## config.mk

```make
export PLATFORM = asap7
export DESIGN_NAME = seven_seg_capture
export DESIGN_NICKNAME = d
export VERILOG_FILES = /design/src/rtl/seven_seg_capture.sv
export SDC_FILE = /design/constraint.sdc
export NUM_CORES = 1
export LEC_CHECK = 0
export BUFFER_PORTS_ARGS = -buffer_cell BUFx2_ASAP7_75t_R
export CORE_MARGIN = 0.75
export CORE_UTILIZATION = 40
export CORNER = TC
export CTS_CLUSTER_DIAMETER = 25
export DETAILED_ROUTE_END_ITERATION = 8
export GPL_TIMING_DRIVEN = 0
export SLEW_MARGIN = 20
export SYNTH_ARGS = -nofsm -noshare
export SYNTH_HDL_FRONTEND = slang
export SYNTH_SLANG_ARGS = --single-unit
```

## constraint.sdc

```tcl
# times in ps, capacitances in fF
create_clock -name clk -period 790 [get_ports clk]
set_clock_uncertainty 10 [all_clocks]
set_input_delay 0 -clock clk [delete_from_list [all_inputs] [get_ports clk]]
set_output_delay 0 -clock clk [all_outputs]
set_load 0.5 [all_outputs]
```

## src/rtl/seven_seg_capture.sv

```systemverilog
// Snoops a multiplexed 7-segment bus and recovers the hex nibble shown on each digit.
// Define SEVEN_SEG_CAPTURE_ACTIVE_LOW_EN to snoop common-anode (active-low) displays.
module seven_seg_capture #(
   parameter int DIGITS     = 4,
   parameter int STABLE_CYC = 4
) (
   input  logic                  clk,
   input  logic                  rst,
   input  logic [6:0]            seg_in,
   input  logic [DIGITS-1:0]     an_in,
   output logic [4*DIGITS-1:0]   digit_out,
   output logic [DIGITS-1:0]     digit_vld,
   output logic                  frame_vld,
   output logic                  err,
   output logic [1:0]            err_code
);

   localparam int         SW         = 7 + DIGITS;
   localparam logic [7:0] STABLE_LIM = 8'(STABLE_CYC);

   localparam logic [1:0] ST_WAIT   = 2'd0;
   localparam logic [1:0] ST_SETTLE = 2'd1;
   localparam logic [1:0] ST_HELD   = 2'd2;

   logic [6:0]        w_segIn;
   logic [DIGITS-1:0] w_anIn;

`ifdef SEVEN_SEG_CAPTURE_ACTIVE_LOW_EN
   assign w_segIn = ~seg_in;
   assign w_anIn  = ~an_in;
`else
   assign w_segIn = seg_in;
   assign w_anIn  = an_in;
`endif

   logic [SW-1:0]     r_samp;
   logic [SW-1:0]     r_prev;
   logic [1:0]        r_state;
   logic [7:0]        r_cnt;
   logic [DIGITS-1:0] r_mask;

   logic [6:0]        w_sampSeg;
   logic [DIGITS-1:0] w_sampAn;
   logic              w_same;
   logic              w_legal;
   logic [3:0]        w_nib;
   logic [1:0]        w_nextState;
   logic [7:0]        w_nextCnt;
   logic [7:0]        w_cntInc;
   logic              w_capture;
   logic              w_capOneHot;
   logic              w_capMulti;
   logic [DIGITS-1:0] w_capMask;

   assign w_sampSeg = r_samp[SW-1:DIGITS];
   assign w_sampAn  = r_samp[DIGITS-1:0];
   assign w_same    = (r_samp == r_prev);
   assign w_cntInc  = r_cnt + 8'd1;

   always_comb begin
      w_legal = 1'b1;
      w_nib   = 4'h0;
      case (w_sampSeg)
         7'b1111110: w_nib = 4'h0;
         7'b0110000: w_nib = 4'h1;
         7'b1101101: w_nib = 4'h2;
         7'b1111001: w_nib = 4'h3;
         7'b0110011: w_nib = 4'h4;
         7'b1011011: w_nib = 4'h5;
         7'b1011111: w_nib = 4'h6;
         7'b1110000: w_nib = 4'h7;
         7'b1111111: w_nib = 4'h8;
         7'b1111011: w_nib = 4'h9;
         7'b1110111: w_nib = 4'hA;
         7'b0011111: w_nib = 4'hB;
         7'b1001110: w_nib = 4'hC;
         7'b0111101: w_nib = 4'hD;
         7'b1001111: w_nib = 4'hE;
         7'b1000111: w_nib = 4'hF;
         default:    w_legal = 1'b0;
      endcase
   end

   // The first match already represents two identical samples, so a two-cycle
   // stability requirement captures straight out of WAIT.
   always_comb begin
      w_nextState = r_state;
      w_nextCnt   = r_cnt;
      w_capture   = 1'b0;
      case (r_state)
         ST_WAIT: begin
            if (w_same) begin
               if (STABLE_LIM <= 8'd2) begin
                  w_capture   = 1'b1;
                  w_nextState = ST_HELD;
                  w_nextCnt   = STABLE_LIM;
               end else begin
                  w_nextState = ST_SETTLE;
                  w_nextCnt   = 8'd2;
               end
            end
         end
         ST_SETTLE: begin
            if (!w_same) begin
               w_nextState = ST_WAIT;
               w_nextCnt   = 8'd0;
            end else begin
               w_nextCnt = w_cntInc;
               if (w_cntInc == STABLE_LIM) begin
                  w_capture   = 1'b1;
                  w_nextState = ST_HELD;
               end
            end
         end
         ST_HELD: begin
            if (!w_same) begin
               w_nextState = ST_WAIT;
               w_nextCnt   = 8'd0;
            end
         end
         default: begin
            w_nextState = ST_WAIT;
            w_nextCnt   = 8'd0;
         end
      endcase
   end

   assign w_capOneHot = w_capture & $onehot(w_sampAn);
   assign w_capMulti  = w_capture & (w_sampAn != '0) & ~$onehot(w_sampAn);
   assign w_capMask   = w_capOneHot ? w_sampAn : '0;

   // A capture landing in the frame-complete cycle seeds the next frame's mask.
   always_ff @(posedge clk) begin
      if (rst) begin
         r_samp    <= '0;
         r_prev    <= '0;
         r_state   <= ST_WAIT;
         r_cnt     <= 8'd0;
         r_mask    <= '0;
         digit_out <= '0;
         digit_vld <= '0;
         frame_vld <= 1'b0;
         err       <= 1'b0;
         err_code  <= 2'b00;
      end else begin
         r_samp  <= {w_segIn, w_anIn};
         r_prev  <= r_samp;
         r_state <= w_nextState;
         r_cnt   <= w_nextCnt;
         err     <= 1'b0;
         if (w_capMulti) begin
            err      <= 1'b1;
            err_code <= 2'b10;
         end
         for (int k = 0; k < DIGITS; k++) begin
            if (w_capOneHot && w_sampAn[k]) begin
               if (w_legal) begin
                  digit_out[4*k +: 4] <= w_nib;
                  digit_vld[k]        <= 1'b1;
               end else begin
                  digit_vld[k] <= 1'b0;
                  err          <= 1'b1;
                  err_code     <= 2'b01;
               end
            end
         end
         if (r_mask == '1) begin
            frame_vld <= 1'b1;
            r_mask    <= w_capMask;
         end else begin
            frame_vld <= 1'b0;
            r_mask    <= r_mask | w_capMask;
         end
      end
   end

endmodule

```

==> qor.json <==
{
  "r2r_cells": 8,
  "core.rowCount": 40,
  "synth-seq-cells": 60,
  "ys_warn_count": 1,
  "fillerInstances": 622,
  "htreeDepth": 3,
  "post_cts.repair.setup_buffers": 0,
  "coreArea_um2": 117.2,
  "status": "finished, final reports clean",
  "clkLatencyLatePin_ps": 61,
  "fraction_of_post_synthesis_cell_area_in_the_top_cell_type_by_area_pct": 36.96,
  "layout.cells.most_common_list": "93 x BUFx2, 60 x DFFHQNx1, 48 x INVx1",
  "antenna_violating_nets_post_route": 0,
  "globalRoute.totalOverflow": 0,
  "p_per_area_mw_per_mm2": 3441,
  "worst_setup_hold_path_clk_slew_ps": 22,
  "synth.largest_area_cell": "DFFHQNx1",
  "post_cts.resized_instances": 0,
  "final_layout_size_suffix_gt1_share_pct": 42.31,
  "hold_path_end": "r_cnt[5]$_SDFFE_PP0P_",
  "ir_drop_mv": 1.291,
  "required_ps": 829,
  "rsz_0062_raised_after_global_routing": "no",
  "synthCells": 373,
  "grt_pass1_vias": 3281,
  "worst_hold_path.num_cells": 5,
  "netlist-cell-type-count": 37,
  "drcViolationCount": 0,
  "drtPass1Iterations": 4,
  "synth.cell_area_um2": 47.34,
  "drt_iter0_drc": 86,
  "seq_area_frac_synth_pct": 36.96,
  "worst_hold_path_type": "primary input to flop",
  "cap_violations": 0,
  "area_growth_syn_to_layout_pct": 21.81,
  "setup_violations": 0,
  "detailroute.via_count": 3500,
  "start_of_the_worst_register_to_register_path": "r_samp[5]$_SDFF_PP0_",
  "final_common_cell": "BUFx2",
  "grt_max_degree": 11,
  "grt_usage_pct": 7.479,
  "routed_via_density": 6.387,
  "clock_sinks": 60,
  "place.detailed.hpwl_um": 617.9,
  "die_height_um": 12.38,
  "numCtsBuffers": 9,
  "port_buffers": 35,
  "worst_setup_path_end_kind": "flop",
  "min_period_ps": 332.1,
  "hold_violations": 0,
  "crit_path_max_fanout": 10,
  "synth_area_leaders": "DFFHQNx1 37%, NOR2x1 7.4%, INVx1 4.4%",
  "gpl.final_weighted_congestion": 0.5443,
  "timing.setup.tns_ps": 0,
  "fmax_ghz": 3.011,
  "clock_path_buffers": 2,
  "route.detailed.wl_per_inst_um": 1.615,
  "r2r_setup_slack_ps": 458,
  "floorplan.io_pins": 37,
  "cp_startpoint_kind": "flop",
  "startpoint": "r_samp[5]$_SDFF_PP0_",
  "finalPower_mw": 0.1984,
  "final_min_period_over_clock_period_pct": 42.04,
  "grt_first_pass_wirelength_mm": 1.487,
  "dieArea_um2": 153.2,
  "syn-mean-instance-area_um2": 0.1269,
  "slew_viol_final": 0,
  "dieWidth_um": 12.38,
  "crit_type": "flop to flop",
  "num_antenna_cells": 0,
  "max_slew.worst_pin.slew_ps": 67.62,
  "clk_root_buffer_cell": "BUFx4",
  "reg2reg_to": "digit_out[1]$_SDFFE_PP0P_",
  "hold_path.startpoint": "rst",
  "synthesis.nets": 386,
  "layout.nets": 477,
  "clock_tree_from_tritoncts": "built",
  "totalWireLength_um": 885,
  "initial_utilization_pct": 40.39,
  "worst_ep_arrival_time_ps": 371,
  "timing.slew.headroom_pct": 78.87,
  "leakage_nw": 54.74
}
[how the worst max path moves through the flow]
stage                                       to  cells past startpoint
global route         digit_out[1]$_SDFFE_PP0P_                      8
CTS                  digit_out[5]$_SDFFE_PP0P_                      8
finish               digit_out[1]$_SDFFE_PP0P_                      8
floorplan                r_cnt[0]$_SDFFE_PP0P_                      8
detailed placement  digit_out[13]$_SDFFE_PP0P_                      8
global placement    digit_out[14]$_SDFFE_PP0P_                      8
[cell usage after synthesis (all sizes together)]
cell type and instances:
AND2 20, AND3 18, AND4 9, AND5 7, AO21 26, AO221 1, AO32 7, AOI21 5
AOI211 2, BUF 26, DFFHQN 60, INV 48, MAJ 1, NAND2 13, NAND3 5, NOR2 40
NOR3 2, OA21 10, OA211 18, OA31 1, OAI21 4, OR2 5, OR3 12, OR4 15
OR5 4, XNOR2 13, XOR2 1
[report_power, final]
| part | switching (mW) | internal (mW) |
|---|---|---|
| Combinational | 0.0103 | 0.0106 |
| Clock | 0.0340 | 0.0516 |
| Sequential | 0.00108 | 0.0907 |
| Total | 0.0455 | 0.153 |
[registers in the layout, indices dropped and copies added (netlist names)]
signal and count:
r_cnt 8, r_mask 4, digit_out 16, r_state 2, err_code 2, frame_vld 1
r_prev 11, digit_vld 4, r_samp 11, err 1
[logic make-up (layout without fill, tap and decap cells)]
kind of cell             count (synthesis)  in the layout  synth area share (%)
flip-flops                              60             60                 36.96
XOR/XNOR                                14             14                 4.958
buffers and inverters                   74            169                 9.701
AND/OR/NAND/NOR                        150            150                 31.04
adder cells (fa/ha/maj)                  1              1                0.2772
AO/OA/AOI/OAI                           74             74                 17.06
[stage by stage]
step / instance area (um^2) / hold slack, ps / std cells / utilization (%) / worst slack (ps)
final: 57.66 / 2.114 / 548 / 49.19 / 457.9
after global routing: 57.66 / 2.023 / 548 / 49.19 / 443.7
after CTS: 57.66 / 1.998 / 548 / 49.19 / 457.8
after detailed placement: 52.23 / 12.70 / 488 / 44.55 / 455.3
after global placement: 52.23 / 12.64 / 488 / 44.55 / 458.3
after floorplan: 47.34 / -3.954 / 373 / - / 475.8
[critical path, cell delays in order (launching register included)]
cell and delay, ps:
DFFHQNx1 57, BUFx3 31, INVx1 30, AND3x1 42, AOI211x1 32, NAND3x1 32, BUFx3 36, OA211x2 32
AO21x2 16
[final cells by class]
| class | count | area (um^2) | area share [%] |
|---|---|---|---|
| repair buffers | 80 | 5.832 | 10.11 |
| plain buffers | 26 | 2.493 | 4.324 |
| well taps | 80 | 2.333 | 4.046 |
| flip-flops and latches | 60 | 17.50 | 30.34 |
| inverters | 48 | 2.100 | 3.641 |
| multi-input cells | 239 | 25.25 | 43.79 |
| clock inverters | 1 | 0.07290 | 0.1264 |
| clock buffers | 14 | 2.085 | 3.616 |
[per-layer routing]
layer / GRT usage [%] / part of all wire [%] / wire, um
M6: 0 / 0 / 0
M4: 2.344 / 6.4 / 57
M5: 1.935 / 2.0 / 18
M3: 15.19 / 49 / 436
M7: 0 / 0 / 0
M2: 16.93 / 42 / 374
[repair_timing]
action                                  4_1_cts  5_1_grt
endpoints found under the setup margin        0        0
hold buffers                                 45        0
hold endpoints to repair                     14        0
Note: power is estimated with default switching activity, not from simulation.
